## src/rtl/ex_pkg.sv

```systemverilog
// Shared types and helpers for the ID/EX stage: ALU op encodings, default
// widths, the registered control bundle and the operand forwarding rule.
package ex_pkg;

    localparam int DATA_W = 32;
    localparam int REG_AW = 5;

    typedef enum logic [2:0] {
        ALU_ADD = 3'b000,
        ALU_SUB = 3'b001,
        ALU_MUL = 3'b010,
        ALU_AND = 3'b011,
        ALU_OR  = 3'b100
    } alu_op_e;

    typedef struct packed {
        logic    valid;
        logic    regwrite;
        logic    memread;
        logic    memwrite;
        logic    memtoreg;
        logic    alusrc;
        alu_op_e alu_ctrl;
    } ctrl_t;

    // Full contents of the ID/EX pipeline register.
    typedef struct packed {
        ctrl_t              ctrl;
        logic [REG_AW-1:0]  rs;
        logic [REG_AW-1:0]  rt;
        logic [REG_AW-1:0]  rd;
        logic [DATA_W-1:0]  rs_data;
        logic [DATA_W-1:0]  rt_data;
        logic [DATA_W-1:0]  imm;
    } id_ex_t;

    localparam ctrl_t CTRL_BUBBLE = '{
        valid: 1'b0, regwrite: 1'b0, memread: 1'b0, memwrite: 1'b0,
        memtoreg: 1'b0, alusrc: 1'b0, alu_ctrl: ALU_ADD
    };

    localparam id_ex_t ID_EX_BUBBLE = '{
        ctrl: CTRL_BUBBLE, rs: '0, rt: '0, rd: '0,
        rs_data: '0, rt_data: '0, imm: '0
    };

    // Pick the youngest in-flight producer of src; register 0 is never forwarded
    // because it is hardwired to zero in the register file.
    function automatic logic [DATA_W-1:0] fwd_operand(
        input logic [REG_AW-1:0] src,
        input logic [DATA_W-1:0] reg_val,
        input logic              mem_we,
        input logic [REG_AW-1:0] mem_rd,
        input logic [DATA_W-1:0] mem_data,
        input logic              wb_we,
        input logic [REG_AW-1:0] wb_rd,
        input logic [DATA_W-1:0] wb_data
    );
        if (mem_we && (mem_rd == src) && (src != '0)) return mem_data;
        if (wb_we && (wb_rd == src) && (src != '0))   return wb_data;
        return reg_val;
    endfunction

endpackage

```

## src/rtl/id_ex_stage_if.sv

```systemverilog
// Bundle of everything the ID/EX stage exchanges with decode, the later
// pipeline stages and the ALU. master = surrounding pipeline, slave = stage.
interface id_ex_stage_if;
    import ex_pkg::*;

    // From ID
    logic              id_valid_i;
    logic [DATA_W-1:0] id_rs_data_i;
    logic [DATA_W-1:0] id_rt_data_i;
    logic [DATA_W-1:0] id_imm_i;
    logic [REG_AW-1:0] id_rs_i;
    logic [REG_AW-1:0] id_rt_i;
    logic [REG_AW-1:0] id_rd_i;
    logic [2:0]        id_alu_ctrl_i;
    logic              id_alusrc_i;
    logic              id_regwrite_i;
    logic              id_memread_i;
    logic              id_memwrite_i;
    logic              id_memtoreg_i;

    // Pipeline control
    logic              hold_i;
    logic              flush_i;

    // Writers further down the pipe
    logic              exmem_regwrite_i;
    logic [REG_AW-1:0] exmem_rd_i;
    logic [DATA_W-1:0] exmem_data_i;
    logic              memwb_regwrite_i;
    logic [REG_AW-1:0] memwb_rd_i;
    logic [DATA_W-1:0] memwb_data_i;

    // To ALU and EX/MEM
    logic              stall_o;
    logic [DATA_W-1:0] data0_o;
    logic [DATA_W-1:0] data1_o;
    logic [2:0]        ALUCtrl_o;
    logic [DATA_W-1:0] store_data_o;
    logic [REG_AW-1:0] rd_o;
    logic              valid_o;
    logic              regwrite_o;
    logic              memread_o;
    logic              memwrite_o;
    logic              memtoreg_o;

    modport master (
        output id_valid_i, id_rs_data_i, id_rt_data_i, id_imm_i,
               id_rs_i, id_rt_i, id_rd_i, id_alu_ctrl_i,
               id_alusrc_i, id_regwrite_i, id_memread_i, id_memwrite_i, id_memtoreg_i,
               hold_i, flush_i,
               exmem_regwrite_i, exmem_rd_i, exmem_data_i,
               memwb_regwrite_i, memwb_rd_i, memwb_data_i,
        input  stall_o, data0_o, data1_o, ALUCtrl_o, store_data_o,
               rd_o, valid_o, regwrite_o, memread_o, memwrite_o, memtoreg_o
    );

    modport slave (
        input  id_valid_i, id_rs_data_i, id_rt_data_i, id_imm_i,
               id_rs_i, id_rt_i, id_rd_i, id_alu_ctrl_i,
               id_alusrc_i, id_regwrite_i, id_memread_i, id_memwrite_i, id_memtoreg_i,
               hold_i, flush_i,
               exmem_regwrite_i, exmem_rd_i, exmem_data_i,
               memwb_regwrite_i, memwb_rd_i, memwb_data_i,
        output stall_o, data0_o, data1_o, ALUCtrl_o, store_data_o,
               rd_o, valid_o, regwrite_o, memread_o, memwrite_o, memtoreg_o
    );

endinterface

```

## src/rtl/hazard_detect.sv

```systemverilog
// Stall generation for the ID/EX stage.
// ID_EX_FWD_EN defined  : only a load in EX feeding the ID instruction stalls.
// ID_EX_FWD_EN undefined: any writer in EX or MEM feeding the ID instruction
//                         stalls, giving up to two stall cycles per dependency.
module hazard_detect
    import ex_pkg::*;
(
    input  logic              id_valid_i,
    input  logic [REG_AW-1:0] id_rs_i,
    input  logic [REG_AW-1:0] id_rt_i,
    input  logic              ex_valid_i,
    input  logic              ex_regwrite_i,
    input  logic              ex_memread_i,
    input  logic [REG_AW-1:0] ex_rd_i,
    input  logic              exmem_regwrite_i,
    input  logic [REG_AW-1:0] exmem_rd_i,
    output logic              stall_o
);

    // True when a writer to rd produces a source of the ID instruction.
    function automatic logic feeds_id(input logic [REG_AW-1:0] rd,
                                      input logic [REG_AW-1:0] rs,
                                      input logic [REG_AW-1:0] rt);
        return (rd != '0) && ((rd == rs) || (rd == rt));
    endfunction

`ifdef ID_EX_FWD_EN
    logic w_unused;

    assign w_unused = ^{ex_regwrite_i, exmem_regwrite_i, exmem_rd_i};
    assign stall_o  = id_valid_i && ex_valid_i && ex_memread_i
                      && feeds_id(ex_rd_i, id_rs_i, id_rt_i);
`else
    logic w_ex_raw;
    logic w_mem_raw;
    logic w_unused;

    assign w_unused  = ex_memread_i;
    assign w_ex_raw  = ex_valid_i && ex_regwrite_i && feeds_id(ex_rd_i, id_rs_i, id_rt_i);
    assign w_mem_raw = exmem_regwrite_i && feeds_id(exmem_rd_i, id_rs_i, id_rt_i);
    assign stall_o   = id_valid_i && (w_ex_raw || w_mem_raw);
`endif

endmodule

```

## src/rtl/id_ex_stage.sv

```systemverilog
// ID/EX pipeline stage: pipeline register, EX-side operand forwarding and
// load-use interlock feeding the 32-bit ALU.
// Forwarding is compiled in when ID_EX_FWD_EN is defined; otherwise operands
// come straight from the register and hazards are resolved by stalling.
module id_ex_stage
    import ex_pkg::*;
(
    input  logic         clk_i,
    input  logic         rst_i,
    id_ex_stage_if.slave bus
);

    id_ex_t            r_ex;
    id_ex_t            w_id;
    logic              w_stall;
    logic [DATA_W-1:0] w_fwd_rs;
    logic [DATA_W-1:0] w_fwd_rt;

    // Pack the ID-side inputs into the register layout.
    always_comb begin
        // NOTE: a full default first keeps this block free of inferred latches.
        w_id                = ID_EX_BUBBLE;
        w_id.ctrl.valid     = bus.id_valid_i;
        w_id.ctrl.regwrite  = bus.id_regwrite_i;
        w_id.ctrl.memread   = bus.id_memread_i;
        w_id.ctrl.memwrite  = bus.id_memwrite_i;
        w_id.ctrl.memtoreg  = bus.id_memtoreg_i;
        w_id.ctrl.alusrc    = bus.id_alusrc_i;
        w_id.ctrl.alu_ctrl  = alu_op_e'(bus.id_alu_ctrl_i);
        w_id.rs             = bus.id_rs_i;
        w_id.rt             = bus.id_rt_i;
        w_id.rd             = bus.id_rd_i;
        w_id.rs_data        = bus.id_rs_data_i;
        w_id.rt_data        = bus.id_rt_data_i;
        w_id.imm            = bus.id_imm_i;
    end

    hazard_detect u_hazard (
        .id_valid_i       (bus.id_valid_i),
        .id_rs_i          (bus.id_rs_i),
        .id_rt_i          (bus.id_rt_i),
        .ex_valid_i       (r_ex.ctrl.valid),
        .ex_regwrite_i    (r_ex.ctrl.regwrite),
        .ex_memread_i     (r_ex.ctrl.memread),
        .ex_rd_i          (r_ex.rd),
        .exmem_regwrite_i (bus.exmem_regwrite_i),
        .exmem_rd_i       (bus.exmem_rd_i),
        .stall_o          (w_stall)
    );

    // ID/EX register: hold freezes, flush/stall/invalid ID insert a bubble.
    always_ff @(posedge clk_i or negedge rst_i) begin
        if (!rst_i) begin
            // NOTE: non-blocking assignments so every register samples pre-edge values.
            r_ex <= ID_EX_BUBBLE;
        end else if (bus.hold_i) begin
            r_ex <= r_ex;
        end else if (bus.flush_i || w_stall || !bus.id_valid_i) begin
            r_ex <= ID_EX_BUBBLE;
        end else begin
            r_ex <= w_id;
        end
    end

`ifdef ID_EX_FWD_EN
    assign w_fwd_rs = fwd_operand(r_ex.rs, r_ex.rs_data,
                                  bus.exmem_regwrite_i, bus.exmem_rd_i, bus.exmem_data_i,
                                  bus.memwb_regwrite_i, bus.memwb_rd_i, bus.memwb_data_i);
    assign w_fwd_rt = fwd_operand(r_ex.rt, r_ex.rt_data,
                                  bus.exmem_regwrite_i, bus.exmem_rd_i, bus.exmem_data_i,
                                  bus.memwb_regwrite_i, bus.memwb_rd_i, bus.memwb_data_i);
`else
    // Without forwarding the source numbers and later-stage results are not consumed.
    logic w_unused_fwd;

    assign w_unused_fwd = ^{r_ex.rs, r_ex.rt, bus.exmem_data_i,
                            bus.memwb_regwrite_i, bus.memwb_rd_i, bus.memwb_data_i};
    assign w_fwd_rs     = r_ex.rs_data;
    assign w_fwd_rt     = r_ex.rt_data;
`endif

    assign bus.stall_o      = w_stall;
    assign bus.data0_o      = w_fwd_rs;
    assign bus.data1_o      = r_ex.ctrl.alusrc ? r_ex.imm : w_fwd_rt;
    assign bus.store_data_o = w_fwd_rt;
    assign bus.ALUCtrl_o    = r_ex.ctrl.alu_ctrl;
    assign bus.rd_o         = r_ex.rd;
    assign bus.valid_o      = r_ex.ctrl.valid;
    assign bus.regwrite_o   = r_ex.ctrl.regwrite;
    assign bus.memread_o    = r_ex.ctrl.memread;
    assign bus.memwrite_o   = r_ex.ctrl.memwrite;
    assign bus.memtoreg_o   = r_ex.ctrl.memtoreg;

endmodule

```

## src/flat_wrapper.sv

```systemverilog
// flat-port wrapper written by rule: the top's interface ports become plain ports
module id_ex_stage_flat import ex_pkg::*;
  (clk_i, rst_i, bus_id_valid_i, bus_id_rs_data_i, bus_id_rt_data_i, bus_id_imm_i, bus_id_rs_i, bus_id_rt_i, bus_id_rd_i, bus_id_alu_ctrl_i, bus_id_alusrc_i, bus_id_regwrite_i, bus_id_memread_i, bus_id_memwrite_i, bus_id_memtoreg_i, bus_hold_i, bus_flush_i, bus_exmem_regwrite_i, bus_exmem_rd_i, bus_exmem_data_i, bus_memwb_regwrite_i, bus_memwb_rd_i, bus_memwb_data_i, bus_stall_o, bus_data0_o, bus_data1_o, bus_ALUCtrl_o, bus_store_data_o, bus_rd_o, bus_valid_o, bus_regwrite_o, bus_memread_o, bus_memwrite_o, bus_memtoreg_o);
  id_ex_stage_if bus_i ();
  input  logic clk_i;
  input  logic rst_i;
  input wire logic [$bits(bus_i.id_valid_i)-1:0] bus_id_valid_i;
  input wire logic [$bits(bus_i.id_rs_data_i)-1:0] bus_id_rs_data_i;
  input wire logic [$bits(bus_i.id_rt_data_i)-1:0] bus_id_rt_data_i;
  input wire logic [$bits(bus_i.id_imm_i)-1:0] bus_id_imm_i;
  input wire logic [$bits(bus_i.id_rs_i)-1:0] bus_id_rs_i;
  input wire logic [$bits(bus_i.id_rt_i)-1:0] bus_id_rt_i;
  input wire logic [$bits(bus_i.id_rd_i)-1:0] bus_id_rd_i;
  input wire logic [$bits(bus_i.id_alu_ctrl_i)-1:0] bus_id_alu_ctrl_i;
  input wire logic [$bits(bus_i.id_alusrc_i)-1:0] bus_id_alusrc_i;
  input wire logic [$bits(bus_i.id_regwrite_i)-1:0] bus_id_regwrite_i;
  input wire logic [$bits(bus_i.id_memread_i)-1:0] bus_id_memread_i;
  input wire logic [$bits(bus_i.id_memwrite_i)-1:0] bus_id_memwrite_i;
  input wire logic [$bits(bus_i.id_memtoreg_i)-1:0] bus_id_memtoreg_i;
  input wire logic [$bits(bus_i.hold_i)-1:0] bus_hold_i;
  input wire logic [$bits(bus_i.flush_i)-1:0] bus_flush_i;
  input wire logic [$bits(bus_i.exmem_regwrite_i)-1:0] bus_exmem_regwrite_i;
  input wire logic [$bits(bus_i.exmem_rd_i)-1:0] bus_exmem_rd_i;
  input wire logic [$bits(bus_i.exmem_data_i)-1:0] bus_exmem_data_i;
  input wire logic [$bits(bus_i.memwb_regwrite_i)-1:0] bus_memwb_regwrite_i;
  input wire logic [$bits(bus_i.memwb_rd_i)-1:0] bus_memwb_rd_i;
  input wire logic [$bits(bus_i.memwb_data_i)-1:0] bus_memwb_data_i;
  output wire logic [$bits(bus_i.stall_o)-1:0] bus_stall_o;
  output wire logic [$bits(bus_i.data0_o)-1:0] bus_data0_o;
  output wire logic [$bits(bus_i.data1_o)-1:0] bus_data1_o;
  output wire logic [$bits(bus_i.ALUCtrl_o)-1:0] bus_ALUCtrl_o;
  output wire logic [$bits(bus_i.store_data_o)-1:0] bus_store_data_o;
  output wire logic [$bits(bus_i.rd_o)-1:0] bus_rd_o;
  output wire logic [$bits(bus_i.valid_o)-1:0] bus_valid_o;
  output wire logic [$bits(bus_i.regwrite_o)-1:0] bus_regwrite_o;
  output wire logic [$bits(bus_i.memread_o)-1:0] bus_memread_o;
  output wire logic [$bits(bus_i.memwrite_o)-1:0] bus_memwrite_o;
  output wire logic [$bits(bus_i.memtoreg_o)-1:0] bus_memtoreg_o;
  assign bus_i.id_valid_i = bus_id_valid_i;
  assign bus_i.id_rs_data_i = bus_id_rs_data_i;
  assign bus_i.id_rt_data_i = bus_id_rt_data_i;
  assign bus_i.id_imm_i = bus_id_imm_i;
  assign bus_i.id_rs_i = bus_id_rs_i;
  assign bus_i.id_rt_i = bus_id_rt_i;
  assign bus_i.id_rd_i = bus_id_rd_i;
  assign bus_i.id_alu_ctrl_i = bus_id_alu_ctrl_i;
  assign bus_i.id_alusrc_i = bus_id_alusrc_i;
  assign bus_i.id_regwrite_i = bus_id_regwrite_i;
  assign bus_i.id_memread_i = bus_id_memread_i;
  assign bus_i.id_memwrite_i = bus_id_memwrite_i;
  assign bus_i.id_memtoreg_i = bus_id_memtoreg_i;
  assign bus_i.hold_i = bus_hold_i;
  assign bus_i.flush_i = bus_flush_i;
  assign bus_i.exmem_regwrite_i = bus_exmem_regwrite_i;
  assign bus_i.exmem_rd_i = bus_exmem_rd_i;
  assign bus_i.exmem_data_i = bus_exmem_data_i;
  assign bus_i.memwb_regwrite_i = bus_memwb_regwrite_i;
  assign bus_i.memwb_rd_i = bus_memwb_rd_i;
  assign bus_i.memwb_data_i = bus_memwb_data_i;
  assign bus_stall_o = bus_i.stall_o;
  assign bus_data0_o = bus_i.data0_o;
  assign bus_data1_o = bus_i.data1_o;
  assign bus_ALUCtrl_o = bus_i.ALUCtrl_o;
  assign bus_store_data_o = bus_i.store_data_o;
  assign bus_rd_o = bus_i.rd_o;
  assign bus_valid_o = bus_i.valid_o;
  assign bus_regwrite_o = bus_i.regwrite_o;
  assign bus_memread_o = bus_i.memread_o;
  assign bus_memwrite_o = bus_i.memwrite_o;
  assign bus_memtoreg_o = bus_i.memtoreg_o;
  id_ex_stage u_core (.clk_i(clk_i), .rst_i(rst_i), .bus(bus_i));
endmodule
```

## config.mk

```make
export PLATFORM = ihp-sg13g2
export DESIGN_NAME = id_ex_stage_flat
export DESIGN_NICKNAME = d
export VERILOG_FILES = /design/src/rtl/ex_pkg.sv /design/src/rtl/id_ex_stage_if.sv /design/src/rtl/hazard_detect.sv /design/src/rtl/id_ex_stage.sv /design/src/flat_wrapper.sv
export SDC_FILE = /design/constraint.sdc
export NUM_CORES = 1
export LEC_CHECK = 0
export ABC_CLOCK_PERIOD_IN_PS = 1800
export BUFFER_PORTS_ARGS = -buffer_cell sg13g2_buf_2
export CAP_MARGIN = 20
export CORE_ASPECT_RATIO = 0.9
export CORE_MARGIN = 24
export CORE_UTILIZATION = 51
export DETAILED_ROUTE_END_ITERATION = 8
export PLACE_DENSITY = 0.93
export SETUP_SLACK_MARGIN = 0.5
export SYNTH_ARGS = -nofsm -noshare
export SYNTH_HDL_FRONTEND = slang
export SYNTH_SLANG_ARGS = --single-unit
```

## constraint.sdc

```tcl
create_clock -name clk_i -period 1.8 [get_ports clk_i]
set_input_delay 0.27 -clock clk_i [delete_from_list [all_inputs] [get_ports clk_i]]
set_output_delay 0.27 -clock clk_i [all_outputs]
set_load 0.01 [all_outputs]
```

## ihp-sg13g2_excerpts/config.mk

```make
# From ihp-sg13g2/config.mk (excerpt)
# A value set with ?= is a default, which the design's own settings replace.
export DONT_USE_CELLS += \
sg13g2_lgcp_1 \
sg13g2_sighold \
sg13g2_slgcp_1 \
sg13g2_dfrbp_2
export IO_PLACER_V ?= Metal2
export IO_PLACER_H ?= Metal3
export MIN_ROUTING_LAYER    ?= Metal2
export MAX_ROUTING_LAYER    ?= Metal5
```

## ihp-sg13g2_excerpts/tech.lef

```lef
# From ihp-sg13g2/lef/sg13g2_tech.lef (excerpt)
LAYER Metal1
  TYPE ROUTING ;
  DIRECTION HORIZONTAL ;
  PITCH 0.42 ;
  WIDTH 0.16 ;
END Metal1
LAYER Metal2
  TYPE ROUTING ;
  DIRECTION VERTICAL ;
  PITCH 0.48 ;
  WIDTH 0.20 ;
END Metal2
LAYER Metal3
  TYPE ROUTING ;
  DIRECTION HORIZONTAL ;
  PITCH 0.42 ;
  WIDTH 0.20 ;
END Metal3
LAYER Metal4
  TYPE ROUTING ;
  DIRECTION VERTICAL ;
  PITCH 0.48 ;
  WIDTH 0.20 ;
END Metal4
LAYER Metal5
  TYPE ROUTING ;
  DIRECTION HORIZONTAL ;
  PITCH 0.42 ;
  WIDTH 0.20 ;
END Metal5
# From ihp-sg13g2/lef/sg13g2_stdcell.lef (excerpt)
SITE CoreSite
  CLASS CORE ;
  SIZE 0.48 BY 3.78 ;
END CoreSite
```

## ihp-sg13g2_excerpts/setRC.tcl

```tcl
# From ihp-sg13g2/setRC.tcl (excerpt)
# Resistance in kohm and capacitance in pF, per um of wire. Final timing uses extracted values instead.
set_layer_rc -layer Metal2 -resistance 2.53519E-03 -capacitance 1.69121E-04
set_layer_rc -layer Metal3 -resistance 1.54329E-03 -capacitance 1.82832E-04
set_layer_rc -layer Metal4 -resistance 6.31424E-04 -capacitance 1.66454E-04
set_layer_rc -layer Metal5 -resistance 6.84051E-04 -capacitance 8.57431E-05
set_wire_rc -signal -resistance 2.07259E-03 -capacitance 1.73072E-04
set_wire_rc -clock -resistance 2.48603E-03 -capacitance 1.44812E-04
```

## ihp-sg13g2_excerpts/cells.lib

```liberty
/* An excerpt, not the whole library; the values are those that the flow read. Cells: for some kinds
   of gate, the type with the most instances after synthesis of run 1. Some cells of the worst setup
   path after synthesis of run 1 are included. Some of that path's arcs have their delay table, in
   full. Other cells, attributes and tables are omitted. */
/* ihp-sg13g2/lib/sg13g2_stdcell_typ_1p20V_25C.lib */
library (sg13g2_stdcell_typ_1p20V_25C) {
  delay_model : table_lookup;
  capacitive_load_unit (1,pf);
  leakage_power_unit : "1pW";
  time_unit : "1ns";
  voltage_unit : "1V";
  input_threshold_pct_fall : 50;
  input_threshold_pct_rise : 50;
  nom_temperature : 25;
  nom_voltage : 1.2;
  output_threshold_pct_fall : 50;
  output_threshold_pct_rise : 50;
  slew_lower_threshold_pct_fall : 20;
  slew_lower_threshold_pct_rise : 20;
  slew_upper_threshold_pct_fall : 80;
  slew_upper_threshold_pct_rise : 80;
  operating_conditions (sg13g2_stdcell_typ_1p20V_25C) {
    process : 1;
    temperature : 25;
    voltage : 1.2;
  }
  lu_table_template (TIMING_DELAY_7x7ds1) {
    variable_1 : input_net_transition;
    variable_2 : total_output_net_capacitance;
  }
  cell (sg13g2_a21o_1) {
    area : 12.7008;
    cell_leakage_power : 158.296;
    pin (X) {
      direction : "output";
      function : "((A1*A2)+B1)";
      max_capacitance : 0.3;
    }
    pin (A1) {
      direction : "input";
      capacitance : 0.00271758;
      rise_capacitance : 0.00270998;
      fall_capacitance : 0.00272519;
    }
    pin (A2) {
      direction : "input";
      capacitance : 0.00280734;
      rise_capacitance : 0.00285139;
      fall_capacitance : 0.00276328;
    }
    pin (B1) {
      direction : "input";
      capacitance : 0.00263163;
      rise_capacitance : 0.00269596;
      fall_capacitance : 0.00256731;
    }
  }
  cell (sg13g2_and2_1) {
    area : 9.072;
    cell_leakage_power : 137.61;
    pin (X) {
      direction : "output";
      function : "(A*B)";
      max_capacitance : 0.3;
    }
    pin (A) {
      direction : "input";
      capacitance : 0.00254256;
      rise_capacitance : 0.00254437;
      fall_capacitance : 0.00254074;
    }
    pin (B) {
      direction : "input";
      capacitance : 0.00253612;
      rise_capacitance : 0.0025895;
      fall_capacitance : 0.00248274;
    }
  }
  cell (sg13g2_buf_1) {
    area : 7.2576;
    cell_leakage_power : 110.317;
    pin (X) {
      direction : "output";
      function : "A";
      max_capacitance : 0.3;
    }
    pin (A) {
      direction : "input";
      capacitance : 0.00226339;
      rise_capacitance : 0.00229273;
      fall_capacitance : 0.00223405;
    }
  }
  cell (sg13g2_buf_8) {
    area : 23.5872;
    pin (X) {
      direction : "output";
      function : "A";
      max_capacitance : 2.4;
      timing () {
        related_pin : "A";
        timing_sense : positive_unate;
        timing_type : combinational;
        cell_rise (TIMING_DELAY_7x7ds1) {
          index_1 ("0.0186, 0.0966, 0.174, 0.3294, 0.6408, 1.263, 2.5074");
          index_2 ("0.001, 0.1872, 0.312, 0.5184, 0.864, 1.44, 2.4");
          values ( \
            "0.0558704, 0.128711, 0.172578, 0.244419, 0.365035, 0.565099, 0.898737", \
            "0.0936785, 0.167695, 0.211413, 0.283443, 0.403843, 0.604508, 0.938082", \
            "0.118276, 0.194256, 0.23788, 0.309986, 0.430223, 0.630608, 0.964049", \
            "0.153844, 0.234287, 0.277558, 0.348997, 0.468887, 0.668695, 1.00243", \
            "0.202884, 0.292883, 0.335451, 0.406911, 0.526009, 0.725633, 1.05896", \
            "0.269509, 0.377137, 0.419155, 0.489546, 0.608051, 0.806617, 1.13888", \
            "0.359444, 0.487487, 0.536873, 0.606497, 0.725066, 0.923544, 1.25452" \
          );
        }
      }
    }
    pin (A) {
      direction : "input";
      capacitance : 0.00856578;
      rise_capacitance : 0.00870885;
      fall_capacitance : 0.00842272;
    }
  }
  cell (sg13g2_dfrbpq_1) {
    area : 48.9888;
    cell_leakage_power : 510.516;
    pin (Q) {
      direction : "output";
      function : "IQ";
      max_capacitance : 0.3;
    }
    pin (CLK) {
      direction : "input";
      capacitance : 0.00276968;
      rise_capacitance : 0.00296935;
      fall_capacitance : 0.00253673;
    }
    pin (D) {
      direction : "input";
      capacitance : 0.00141962;
      rise_capacitance : 0.00140953;
      fall_capacitance : 0.00142972;
    }
    pin (RESET_B) {
      direction : "input";
      capacitance : 0.00508666;
      rise_capacitance : 0.00509659;
      fall_capacitance : 0.00507838;
    }
    ff (IQ,IQN) {
      clear : "RESET_B'";
      clocked_on : "CLK";
      next_state : "D";
    }
  }
  cell (sg13g2_mux2_1) {
    area : 18.144;
    cell_leakage_power : 246.339;
    pin (X) {
      direction : "output";
      function : "(!S*A0)+(S*A1)";
      max_capacitance : 0.3;
    }
    pin (A0) {
      direction : "input";
      capacitance : 0.00278055;
      rise_capacitance : 0.00282301;
      fall_capacitance : 0.00273808;
    }
    pin (A1) {
      direction : "input";
      capacitance : 0.00288461;
      rise_capacitance : 0.0029269;
      fall_capacitance : 0.00284232;
    }
    pin (S) {
      direction : "input";
      capacitance : 0.00505031;
      rise_capacitance : 0.00509659;
      fall_capacitance : 0.00500403;
    }
  }
  cell (sg13g2_nor4_2) {
    area : 21.7728;
    pin (Y) {
      direction : "output";
      function : "!(A+B+C+D)";
      max_capacitance : 0.6;
      timing () {
        related_pin : "B";
        timing_sense : negative_unate;
        timing_type : combinational;
        cell_rise (TIMING_DELAY_7x7ds1) {
          index_1 ("0.0186, 0.0966, 0.174, 0.3294, 0.6408, 1.263, 2.5074");
          index_2 ("0.001, 0.0468, 0.078, 0.1296, 0.216, 0.36, 0.6");
          values ( \
            "0.106402, 0.381209, 0.565723, 0.870422, 1.38039, 2.23012, 3.64633", \
            "0.131772, 0.407908, 0.592791, 0.898184, 1.40872, 2.25888, 3.6756", \
            "0.148284, 0.429142, 0.614416, 0.91995, 1.43094, 2.28123, 3.69725", \
            "0.171035, 0.469407, 0.655678, 0.961455, 1.47611, 2.32276, 3.73989", \
            "0.198486, 0.541047, 0.735455, 1.04524, 1.55715, 2.40812, 3.82583", \
            "0.229612, 0.652975, 0.869757, 1.19948, 1.724, 2.5772, 3.99471", \
            "0.283305, 0.82364, 1.08197, 1.45514, 2.02385, 2.90841, 4.33699" \
          );
        }
      }
    }
    pin (A) {
      direction : "input";
      capacitance : 0.00575888;
      rise_capacitance : 0.00569235;
      fall_capacitance : 0.0058254;
    }
    pin (B) {
      direction : "input";
      capacitance : 0.00571716;
      rise_capacitance : 0.00569981;
      fall_capacitance : 0.0057345;
    }
    pin (C) {
      direction : "input";
      capacitance : 0.00567206;
      rise_capacitance : 0.00570015;
      fall_capacitance : 0.00564397;
    }
    pin (D) {
      direction : "input";
      capacitance : 0.00553397;
      rise_capacitance : 0.00571868;
      fall_capacitance : 0.00534926;
    }
  }
  cell (sg13g2_o21ai_1) {
    area : 9.072;
    pin (Y) {
      direction : "output";
      function : "!((A1+A2)*B1)";
      max_capacitance : 0.3;
      timing () {
        related_pin : "A2";
        timing_sense : negative_unate;
        timing_type : combinational;
        cell_rise (TIMING_DELAY_7x7ds1) {
          index_1 ("0.0186, 0.0966, 0.174, 0.3294, 0.6408, 1.263, 2.5074");
          index_2 ("0.001, 0.0234, 0.039, 0.0648, 0.108, 0.18, 0.3");
          values ( \
            "0.0584838, 0.216364, 0.323736, 0.501108, 0.797254, 1.29094, 2.11355", \
            "0.0878974, 0.251992, 0.359716, 0.537206, 0.834034, 1.32767, 2.1505", \
            "0.108542, 0.286795, 0.394957, 0.572486, 0.869307, 1.3633, 2.186", \
            "0.138326, 0.351492, 0.466028, 0.646014, 0.942668, 1.43697, 2.25916", \
            "0.182284, 0.454787, 0.590403, 0.787454, 1.09313, 1.58775, 2.4096", \
            "0.246029, 0.602823, 0.773941, 1.01491, 1.36082, 1.8818, 2.7062", \
            "0.341258, 0.812032, 1.03885, 1.34698, 1.78162, 2.39048, 3.28783" \
          );
        }
      }
    }
    pin (A1) {
      direction : "input";
      capacitance : 0.00337155;
      rise_capacitance : 0.00346418;
      fall_capacitance : 0.00327892;
    }
    pin (A2) {
      direction : "input";
      capacitance : 0.0033406;
      rise_capacitance : 0.00352754;
      fall_capacitance : 0.00315366;
    }
    pin (B1) {
      direction : "input";
      capacitance : 0.00320963;
      rise_capacitance : 0.00329962;
      fall_capacitance : 0.00311964;
    }
  }
}
```

Word level (Yosys, flattened, before mapping)
Index checks and enable logic that the tools add are counted.

Equality and inequality tests: 4. Mux-type cells: 2. Reduce and logical (&&, ||, !) cells: 14.

Operators by type and width (number): 120-bit two-way mux (1); 32-bit two-way mux (1); 5-bit equality test (4); 5-bit nonzero test (2); 1-bit logical AND (6); 1-bit logical OR (5); 1-bit logical NOT (1).

Bits in registers: 110. Word-level logic and storage cells: 31. Output and inout port bits: 110.

Depth between registers and ports, before layout
Gate-level depths: netlist of run 1.

Depth after elaboration: 9. Mapped depth: 8. Depth with buffers taken out: 6.

Cells and area by module
From an unflattened synthesis of run 1, not the netlist that was laid out.

Cell total of the unflattened synthesis: 623. Area total of the unflattened synthesis: 10656.0 um^2.

By module, submodules not included: id_ex_stage (instances 1, cells an instance 586, area each 10177.0 um^2); hazard_detect (instances 1, cells an instance 37, area each 479.0 um^2).

Least setup slack after synthesis of run 1
Ideal clock, no wire load.

Kind: input-to-reg. From: input bus_exmem_rd_i[0]. To: register u_core.r_ex, in the netlist u_core.bus.ALUCtrl_o[0]. Library setup time: 116 ps. Setup slack: 571 ps. Stages: 7. Required time: 1684 ps. Arrival: 1113 ps. Path buffers: 2. Cell sequence: or4_1 -> o21ai_1 -> a21oi_1 -> nor4_2 -> buf_8 -> buf_8 -> a21o_1.

Longest elaborated chain between the ends: 9.

Ends and longest elaborated chain: from (decl) (line flat_wrapper.sv:23) `input wire logic [$bits(bus_i.exmem_rd_i)-1:0] bus_exmem_rd_i;`; 5-bit equality test (line hazard_detect.sv:24) `return (rd != '0) && ((rd == rs) || (rd == rt));`; 1-bit logical OR (line hazard_detect.sv:24); 1-bit logical AND (*) (line hazard_detect.sv:24); 1-bit logical AND (*) (line hazard_detect.sv:40) `assign w_mem_raw = exmem_regwrite_i && feeds_id(exmem_rd_i, id_rs_i, id_rt_i);`; 1-bit logical OR (*) (line hazard_detect.sv:41) `assign stall_o = id_valid_i && (w_ex_raw || w_mem_raw);`; 1-bit logical AND (*) (line hazard_detect.sv:41); 1-bit logical OR (*) (2 in series) (line id_ex_stage.sv:58) `end else if (bus.flush_i || w_stall || !bus.id_valid_i) begin`; 120-bit two-way mux (*) (line id_ex_stage.sv:58); to (signal assigned) (line id_ex_stage.sv:57) `r_ex <= r_ex;`; to (signal assigned) (line id_ex_stage.sv:61) `r_ex <= w_id;`; to (decl) (line id_ex_stage.sv:13) `id_ex_t r_ex;`.

Mark *: on every way between the ends. The rest lies on a longest branch, timed or not. A chain may end at the register's enable or synchronous reset.

Worst setup path after layout of run 1
From: register u_core.r_ex, in the netlist u_core.bus.rd_o[0]. To: register u_core.r_ex, in the netlist u_core.bus.data0_o[12].

Longest elaborated chain between the ends: 9.

Ends and longest elaborated chain: 5-bit equality test (line hazard_detect.sv:24); 1-bit logical OR (line hazard_detect.sv:24); 1-bit logical AND (*) (line hazard_detect.sv:24); 1-bit logical AND (*) (line hazard_detect.sv:39) `assign w_ex_raw = ex_valid_i && ex_regwrite_i && feeds_id(ex_rd_i, id_rs_i, id_rt_i);`; 1-bit logical OR (*) (line hazard_detect.sv:41); 1-bit logical AND (*) (line hazard_detect.sv:41); 1-bit logical OR (*) (2 in series) (line id_ex_stage.sv:58); 120-bit two-way mux (*) (line id_ex_stage.sv:58).

Marks and branches as above.

Use of the excerpt's cells after synthesis of run 1
Cells by type: dfrbpq_1 (number 110, area 5388.8 um^2); a21o_1 (number 110, area 1397.1 um^2); and2_1 (number 109, area 988.8 um^2); buf_1 (number 89, area 645.9 um^2); mux2_1 (number 32, area 580.6 um^2); buf_8 (number 11, area 259.5 um^2); nor4_2 (number 1, area 21.8 um^2); o21ai_1 (number 1, area 9.1 um^2); other types (11) (number 38, area 459.0 um^2); total (number 501, area 9750.6 um^2).

Slew, load and delay along the worst setup path after synthesis of run 1
Ideal clock, no wire load.

Kind: input-to-reg. Input arrival: 0.2700 ns.

Arcs: or4_1 (timing arc A -> X, edge in and out fall -> fall, slew at the input 0.0000 ns, load capacitance 0.0032 pF, arc delay 0.1884 ns, output arrival 0.4584 ns); o21ai_1 (timing arc A2 -> Y, edge in and out fall -> rise, slew at the input 0.0426 ns, load capacitance 0.0030 pF, arc delay 0.0814 ns, output arrival 0.5399 ns); a21oi_1 (timing arc B1 -> Y, edge in and out rise -> fall, slew at the input 0.0694 ns, load capacitance 0.0088 pF, arc delay 0.0601 ns, output arrival 0.6000 ns); nor4_2 (timing arc B -> Y, edge in and out fall -> rise, slew at the input 0.0726 ns, load capacitance 0.0114 pF, arc delay 0.1864 ns, output arrival 0.7864 ns); buf_8 (timing arc A -> X, edge in and out rise -> rise, slew at the input 0.1594 ns, load capacitance 0.0871 pF, arc delay 0.1486 ns, output arrival 0.9350 ns); buf_8 (timing arc A -> X, edge in and out rise -> rise, slew at the input 0.0606 ns, load capacitance 0.0285 pF, arc delay 0.0871 ns, output arrival 1.0221 ns); a21o_1 (timing arc A2 -> X, edge in and out rise -> rise, slew at the input 0.0295 ns, load capacitance 0.0014 pF, arc delay 0.0906 ns, output arrival 1.1127 ns).

Arrival: 1.1127 ns. Required time: 1.6836 ns. Setup slack: 0.5709 ns.

==> results.cfg, run 1 <==
[sta]
post-route-period-util_pct = 80.6
tns_ns = 0
hold_viol_final = 0
setup_viol = 0
slew_viol_final = 0
drv_fanout = 1
tightest_slew_ns = 0.246
rsz0062_at_grt = true
min_period_ns = 1.45
max-slew-margin-rel_pct = 90.2
fmax_mhz = 690
finalClockSkew_ns = 0.00495

[die]
die-area_um2 = 34700
taps = 0
rows = 34
die_height_um = 179
core_area_um2 = 18700
start_util_pct = 52.2
dieWidth_um = 194
ioPinCount = 310

[yosys]
ys_types = 19
synth_area_um2 = 9750
ys_seq_elements = 110
synth.yosys.seq_area_share_pct = 55.3
synthFlopType = dfrbpq_1
syn_inst = 501
syn_nets = 701
syn_area_per_cell_um2 = 19.5
yosysWarnings = 1

[run_status]
outcome = finished, violations left
violations = fanout limit

[clock_network]
cts_buffer_depth = 2
cts_tree = done
cts_buffers = 17
clockRootBuffer = buf_8
path_clk_slew_ns = 0.03
clock_sinks = 110
ctsHoldBuffers = 0
clkLatencyLatePin_ns = 0.29
cts-htree-levels = 4

[global_routing]
grt_antenna_before_repair = 0
grt_usage_pct = 9.15
grt_pass1_wl_mm = 35.2
grt_overflow = 0
grt_pass1_vias = 4555
grt_max_degree = 17

[cells_and_area]
final_nets = 934
final_core_util_pct = 67.6
fin_cells = 734
drive_above_1_share_pct = 39.9
final_cell_area_um2 = 12600
area_growth_pct = 29.5
antenna_cells = 0
fillers = 854

[pwr]
vdd_drop_max_mv = 6.51
leakage_nw = 487
finalPower_w = 0.00615
p_per_area_nw_per_um2 = 487

[worst_setup_path]
critPathKind = reg -> reg
cp_common_cell = buf_8
cpMaxStageDelayCell = dfrbpq_2
critPathRequiredTime_ns = 1.98
r2r_slack_ns = 0.35
crit_chain = buf_1 -> nor4_2 -> nand2b_1 -> nand3_1 -> a21oi_2 -> buf_1 -> nor4_2 -> buf_4 -> buf_8 -> buf_8 -> buf_8 -> a21o_1
crit_path_start_kind = flop
cpPeakStageDelay_ns = 0.20
worstPathArrival_ns = 1.63
worstPathMaxFanout = 8
crit_path_end_kind = flop

[placement]
port_buffers = 239
place_area_um2 = 11500
dp.cells = 702
dp_hpwl_mm = 20.1
globalplace.congestion = 0.578

[worst_hold_path]
hold_class = in -> reg

[detailed_routing]
vias_per_cell = 5.80
routedWlPerCell_um = 33.3
first_iter_violations = 197
drtAntennaViolNets = 0
wl_mm = 24.5
first_pass_iters = 4
via_count = 4258
drc = 0

[flow_run]
cap_violations = 0
-- cell type report --
type | count | area, um2 | area share [%]
sequential | 110 | 5400 | 42.8
multi-input combinational | 290 | 3480 | 27.5
timing repair buffer | 315 | 2990 | 23.7
clock buffer | 17 | 749 | 5.93
clock inverter | 2 | 10.9 | 0.0862
-- synth_stat cells (2+ instances only) --
cell      count  area (um2)
buf_1        89         646
nand3_1       5        45.4
nor3_1        4        36.3
a21oi_1       2        18.1
dfrbpq_1    110        5390
a21o_1      110        1400
mux2_1       32         581
and2_1      109         989
nand2b_1      2        18.1
buf_8        11         259
xnor2_1       8         116
xor2_1       12         174
-- placed cells by master (no fill, tap or decap), types with 5 or more instances in the layout --
cell and n:
buf_16 17, a21o_1 110, dfrbpq_2 6, dfrbpq_1 104, buf_8 11, xnor2_1 8, and2_1 109, buf_4 8
mux2_1 32, buf_1 50, xor2_1 12, buf_2 246, nand3_1 5
-- critical path, delay by kind of cell, from the launching register on --
family | cells | cell delay (ns)
compound gates | 2 | 0.14
buf+inv | 6 | 0.57
flops | 1 | 0.20
simple gates | 4 | 0.42
-- where the power goes --
group	internal, W	total, W	switching (W)
clock	0.00133	0.00203	0.000700
combinational	0.000320	0.000579	0.000259
sequential	0.00348	0.00354	0.0000574
total	0.00514	0.00615	0.00102
-- stage by stage --
step | setup slack [ns] | hold slack, ns
floorplan | 0.571 | 0.326
global placement | 0.183 | 0.317
detailed placement | 0.119 | 0.324
CTS | 0.375 | 0.139
global route | 0.257 | 0.130
finish | 0.350 | 0.164
-- timing repair --
item | 4_1_cts | 5_1_grt
pin swaps | 3 | 4
resized for setup | 34 | 20
setup buffers | 7 | 6
endpoints found under the setup margin | 134 | 114
-- metal layers --
metal | GRT usage, % | up-vias | routed length, um
Metal5 | 0 | - | 15
Metal4 | 0.170 | 2 | 564
Metal3 | 12.6 | 92 | 9550
Metal2 | 25.4 | 2003 | 14300
Metal1 | - | 2161 | -
-- flip-flops by register name, summed over array words and instances (netlist names) --
name                     flops
u_core.r_ex                 33
u_core.bus.valid_o           1
u_core.bus.regwrite_o        1
u_core.bus.memread_o         1
u_core.bus.store_data_o     32
u_core.bus.memwrite_o        1
u_core.bus.data0_o          32
u_core.bus.rd_o              5
u_core.bus.memtoreg_o        1
u_core.bus.ALUCtrl_o         3
-- worst paths after layout --
kind | startpoint | endpoint | cells after the start
hold / removal | bus_id_rs_data_i[4] | u_core.bus.data0_o[4] | 2
min in group asynchronous | rst_i | u_core.bus.data0_o[5] | 1
hold reg to reg | u_core.bus.valid_o | u_core.bus.valid_o | 1
setup / recovery | u_core.bus.rd_o[0] | u_core.bus.data0_o[12] | 12
max in group asynchronous | rst_i | u_core.r_ex[8] | 3
setup reg to reg | u_core.bus.rd_o[0] | u_core.bus.data0_o[12] | 12
-- cell families (layout without fill, tap and decap cells) --
kind of cell / Yosys count / in the layout / synth area share (%)
mux: 32 / 32 / 5.95
compound gates: 113 / 113 / 14.6
flops: 110 / 110 / 55.3
buf+inv: 101 / 334 / 9.38
simple gates: 125 / 125 / 11.8
xor+xnor: 20 / 20 / 2.98
(Power assumes the default switching activity.)
==> run 2, diff against run 1 <==
--- a/config.mk
+++ b/config.mk
@@ -5,14 +5,14 @@
 export SDC_FILE = /design/constraint.sdc
 export NUM_CORES = 1
 export LEC_CHECK = 0
-export ABC_CLOCK_PERIOD_IN_PS = 1800
+export ABC_CLOCK_PERIOD_IN_PS = 1450
 export BUFFER_PORTS_ARGS = -buffer_cell sg13g2_buf_2
 export CAP_MARGIN = 20
 export CORE_ASPECT_RATIO = 0.9
 export CORE_MARGIN = 24
-export CORE_UTILIZATION = 51
+export CORE_UTILIZATION = 47
 export DETAILED_ROUTE_END_ITERATION = 8
-export PLACE_DENSITY = 0.93
+export PLACE_DENSITY = 0.87
 export SETUP_SLACK_MARGIN = 0.5
 export SYNTH_ARGS = -nofsm -noshare
 export SYNTH_HDL_FRONTEND = slang
==> constraint.sdc (replaced) <==
create_clock -name clk_i -period 1.45 [get_ports clk_i]
set_input_delay 0.2175 -clock clk_i [delete_from_list [all_inputs] [get_ports clk_i]]
set_output_delay 0.2175 -clock clk_i [all_outputs]
set_load 0.01 [all_outputs]
==> run 2 against run 1 <==
Against the previous run: the run still ends with fanout limit unresolved; clock-buffer cell count stayed put; final cell count is 1.9% higher; utilization is 0.26 points lower; sequential share of layout area is 2.8 points lower; worst hold slack worse by 0.049 ns; wire length is 0.82% higher; largest power group unchanged.
==> results.cfg, run 2 (synthesized netlist as in run 1, its figures left out) <==
[run_status]
outcome = finished, violations left
violations = fanout limit

[die]
dieWidth_um = 200
start_util_pct = 48.6
core_area_um2 = 20100
taps = 0
die_height_um = 185
die-area_um2 = 36900
rows = 35
ioPinCount = 310

[sta]
fmax_mhz = 722
hold_viol_final = 0
tightest_slew_ns = 0.231
drv_fanout = 1
post-route-period-util_pct = 95.6
rsz0062_at_grt = true
setup_viol = 0
tns_ns = 0
max-slew-margin-rel_pct = 90.8
min_period_ns = 1.39
finalClockSkew_ns = 0.00231
slew_viol_final = 0

[worst_setup_path]
crit_path_start_kind = flop
critPathKind = reg -> reg
reg2regPathDepth = 11
crit_path_end_kind = flop
r2r_start = u_core.bus.rd_o[0]
r2r_slack_ns = 0.06
worstPathMaxFanout = 6
r2r-end = u_core.r_ex[12]
critPathRequiredTime_ns = 1.63
worstPathArrival_ns = 1.56

[clock_network]
clkLatencyLatePin_ns = 0.29
ctsHoldBuffers = 0
path_clk_slew_ns = 0.03
cts_buffers = 17
cts-htree-levels = 4
clockRootBuffer = buf_8
cts_tree = done
cts_buffer_depth = 2
clock_sinks = 110

[cells_and_area]
fillers = 884
largest_register = u_core.r_ex
drive_above_1_share_pct = 42.0
regArea_um2 = 5400
area_growth_pct = 38.5
antenna_cells = 0
largest_reg_flops = 33
mostFrequentLayoutCells = buf_2, a21o_1, and2_1, dfrbpq_1, buf_1
final_common_cell = buf_2
final_cell_area_um2 = 13500
multi_input_area_um2 = 3480
final_nets = 948
final_core_util_pct = 67.3

[global_routing]
use_metal3_pct = 13.2
busiest_layer = Metal2
grt_pass1_vias = 4617
grt_antenna_before_repair = 0
grt_usage_pct = 8.66
grt_use_metal2_pct = 22.5
use_metal4_pct = 0
grt_pass1_wl_mm = 35.6
grt_max_degree = 17
grt_overflow = 0

[worst_hold_path]
min_to = u_core.bus.memread_o
hold_class = in -> reg
min_path_cells = 2
hp-start = bus_id_memread_i

[detailed_routing]
first_iter_violations = 193
route.metal4.wl_um = 160
wirelength_metal2_mm = 14.0
route.metal3.wl_mm = 10.5
drc = 0
drtAntennaViolNets = 0
via_count = 4247
wl_mm = 24.7
first_pass_iters = 4
routedWlPerCell_um = 33.0
vias_per_cell = 5.68

[placement]
dp_hpwl_mm = 19.8
globalplace.congestion = 0.594
place_area_um2 = 11600
port_buffers = 239

[pwr]
leakage_nw = 553
vdd_drop_max_mv = 7.90
p_per_area_nw_per_um2 = 572

[flow_run]
cap_violations = 0
## run 2: cell count changes in the layout (fill, tap and decap cells not counted), sizes merged
| cell | change |
|---|---|
| buf | +14 |
## run 2: how the worst max path moves through the flow
stage,end,slack [ns],from
after floorplan,u_core.bus.ALUCtrl_o[0],0.32,bus_exmem_rd_i[0]
after global placement,u_core.bus.data0_o[24],0.02,bus_exmem_rd_i[0]
after detailed placement,u_core.bus.store_data_o[19],-0.006,bus_exmem_rd_i[0]
after CTS,bus_stall_o,0.08,u_core.bus.rd_o[3]
after global routing,u_core.r_ex[12],-0.04,u_core.bus.rd_o[3]
final,u_core.r_ex[12],0.06,u_core.bus.rd_o[0]
## run 2: routing by layer
metal,part of all wire (%),vias to the layer above
Metal4,0.65,0
Metal5,0,-
Metal2,57,2016
Metal3,43,48
Metal1,-,2183
## run 2: final cells by class
cell class / instances / share of cell area (%)
repair buffers: 329 / 28.6
flip-flops and latches: 110 / 40.0
clock inverters: 2 / 0.0806
clock buffers: 17 / 5.55
multi-input cells: 290 / 25.8
## run 2: timing repair
action,4_1_cts,5_1_grt
resized for setup,84,15
pin swaps,87,21
endpoints found under the setup margin,143,145
cloned,0,0
setup buffers,18,8
## run 2: through the flow
stage	setup slack, ns	power, W	hold WS, ns	cells
4_1_cts	0.0826	0.00774	0.0947	740
3_3_place_gp	0.0187	0.00508	0.315	703
6_report	0.0644	0.00772	0.115	748
5_1_grt	-0.0422	0.00794	0.0826	748
3_5_place_dp	-0.00591	0.00511	0.331	703
2_1_floorplan	0.319	0.00476	0.315	501
## run 2: critical path: stages (launching register included)
cell and delay [ns]:
dfrbpq_2 0.20, buf_1 0.10, xnor2_1 0.11, nand3_1 0.07, a21oi_2 0.07, buf_1 0.08
nor4_2 0.16, buf_2 0.13, buf_8 0.10, buf_1 0.09, buf_8 0.08, a21o_1 0.08
## run 2: report_power, final
| group | switching, W | internal, W | total (W) |
|---|---|---|---|
| sequential | 0.0000699 | 0.00433 | 0.00440 |
| clock | 0.000847 | 0.00165 | 0.00250 |
| combinational | 0.000338 | 0.000486 | 0.000825 |
| total | 0.00126 | 0.00647 | 0.00772 |
==> run 3, diff against run 2 <==
--- a/config.mk
+++ b/config.mk
@@ -9,7 +9,6 @@
 export BUFFER_PORTS_ARGS = -buffer_cell sg13g2_buf_2
 export CAP_MARGIN = 20
 export CORE_ASPECT_RATIO = 0.9
-export CORE_MARGIN = 24
 export CORE_UTILIZATION = 47
 export DETAILED_ROUTE_END_ITERATION = 8
 export PLACE_DENSITY = 0.87
==> run 3 against run 2 <==
Against the previous run: the run still ends with fanout limit unresolved; sequential share of layout area shrank 0.39 points; via count is 1.1% lower; utilization increased by 0.86 points; first-iteration DRC count is 9.3% lower; sequential power barely moved; non-clock buffer count decreased by 2; power rose by 0.24%; clock power about the same; register-to-register slack better by 0.05 ns; critical endpoint is now bus_stall_o.
==> results.cfg, run 3 (synthesized netlist as in run 1, its figures left out) <==
[pwr]
finalPower_w = 0.00774
vdd_drop_max_mv = 4.96
leakage_nw = 548
p_per_area_nw_per_um2 = 568

[run_status]
outcome = finished, violations left
violations = fanout limit

[worst_setup_path]
critPathRequiredTime_ns = 1.23
critPathKind = reg -> out
cpLargestDelayFamily = flip-flops
worstPathArrival_ns = 1.14
worstPathBufferInverterCount = 2
crit_chain = buf_2 -> xnor2_1 -> nand3_1 -> a21oi_2 -> nor2_2 -> nor2b_1 -> buf_2
cpMaxStageDelayCell = dfrbpq_1
worstPathMaxFanout = 3
crit_path_end_kind = output pin
crit_path_start_kind = flop
cp_common_cell = buf_2
cpPeakStageDelay_ns = 0.22

[detailed_routing]
first_pass_iters = 4
vias_per_cell = 5.63
drc = 0
via_count = 4201
drtAntennaViolNets = 0
first_iter_violations = 175
routedWlPerCell_um = 31.2
wl_mm = 23.3

[global_routing]
grt_pass1_vias = 4575
grt_overflow = 0
grt_antenna_before_repair = 0
grt_max_degree = 17
grt_usage_pct = 9.41
grt_pass1_wl_mm = 34.1

[cells_and_area]
final_nets = 946
largest_reg_flops = 33
final_common_cell = buf_2
largest_register = u_core.r_ex
drive_above_1_share_pct = 41.7
mostFrequentLayoutCells = buf_2, a21o_1, and2_1, dfrbpq_1, buf_1
area_growth_pct = 39.8
final_core_util_pct = 68.2
antenna_cells = 0

[placement]
dp_hpwl_mm = 18.2
globalplace.congestion = 0.591
port_buffers = 239

[sta]
post-route-period-util_pct = 93.6
slew_viol_final = 0
rsz0062_at_grt = true
tightest_slew_ns = 0.249
fmax_mhz = 737
hold_viol_final = 0
tns_ns = 0
setup_viol = 0
min_period_ns = 1.36
drv_fanout = 1
max-slew-margin-rel_pct = 90.1
finalClockSkew_ns = 0.00308

[clock_network]
cts_buffer_depth = 2
cts_buffers = 17
clock_sinks = 110
cts_tree = done
clkLatencyLatePin_ns = 0.29
cts-htree-levels = 4
path_clk_slew_ns = 0.03
clockRootBuffer = buf_8

[die]
core_area_um2 = 20000
taps = 0
start_util_pct = 48.7
die-area_um2 = 32100
dieWidth_um = 187
die_height_um = 172
ioPinCount = 310
rows = 35

[flow_run]
cap_violations = 0

[worst_hold_path]
hold_class = in -> reg
[run 3: routing by layer]
metal / routed length [um] / part of all wire [%] / global-route usage, %
Metal5: 0 / 0 / 0
Metal4: 155 / 0.67 / 0
Metal3: 9880 / 42 / 14.2
Metal2: 13300 / 57 / 24.4
[run 3: stage by stage]
step	hold slack [ns]	cells	area, um2	setup slack [ns]
after floorplan	0.315	501	9750	0.319
after global placement	0.315	707	11700	0.00616
after detailed placement	0.326	707	11700	0.00393
after CTS	0.0955	742	13300	0.0797
after global routing	0.0882	746	13600	0.00759
final	0.115	746	13600	0.0929
[run 3: final timing paths]
check | startpoint | to | slack [ns] | cells after the start
setup / recovery | u_core.bus.rd_o[4] | bus_stall_o | 0.09 | 7
max in group asynchronous | rst_i | u_core.bus.data0_o[6] | 0.82 | 4
min in group asynchronous | rst_i | u_core.bus.data0_o[15] | 0.19 | 1
hold / removal | bus_id_rt_data_i[31] | u_core.bus.store_data_o[31] | 0.11 | 2
setup reg to reg | u_core.bus.rd_o[2] | u_core.bus.store_data_o[19] | 0.11 | 11
hold reg to reg | u_core.bus.valid_o | u_core.bus.valid_o | 0.34 | 1
[run 3: area by class of cell]
cell class | count | area (um2)
Clock buffer | 17 | 749
Clock inverter | 2 | 10.9
Fill cell | 852 | 6370
Multi-Input combinational cell | 290 | 3480
Sequential cell | 110 | 5400
Timing Repair Buffer | 327 | 4000
[run 3: power by group]
part	total [W]	switching (W)	internal, W
registers	0.00440	0.0000715	0.00433
logic	0.000842	0.000339	0.000502
clock network	0.00250	0.000848	0.00165
[run 3: repair_timing]
action / CTS / global route
pin swaps: 87 / 20
hold endpoints to repair: 0 / 0
hold buffers: 0 / 0
setup buffers: 16 / 4
resized for setup: 69 / 20
setup endpoints to repair: 143 / 144
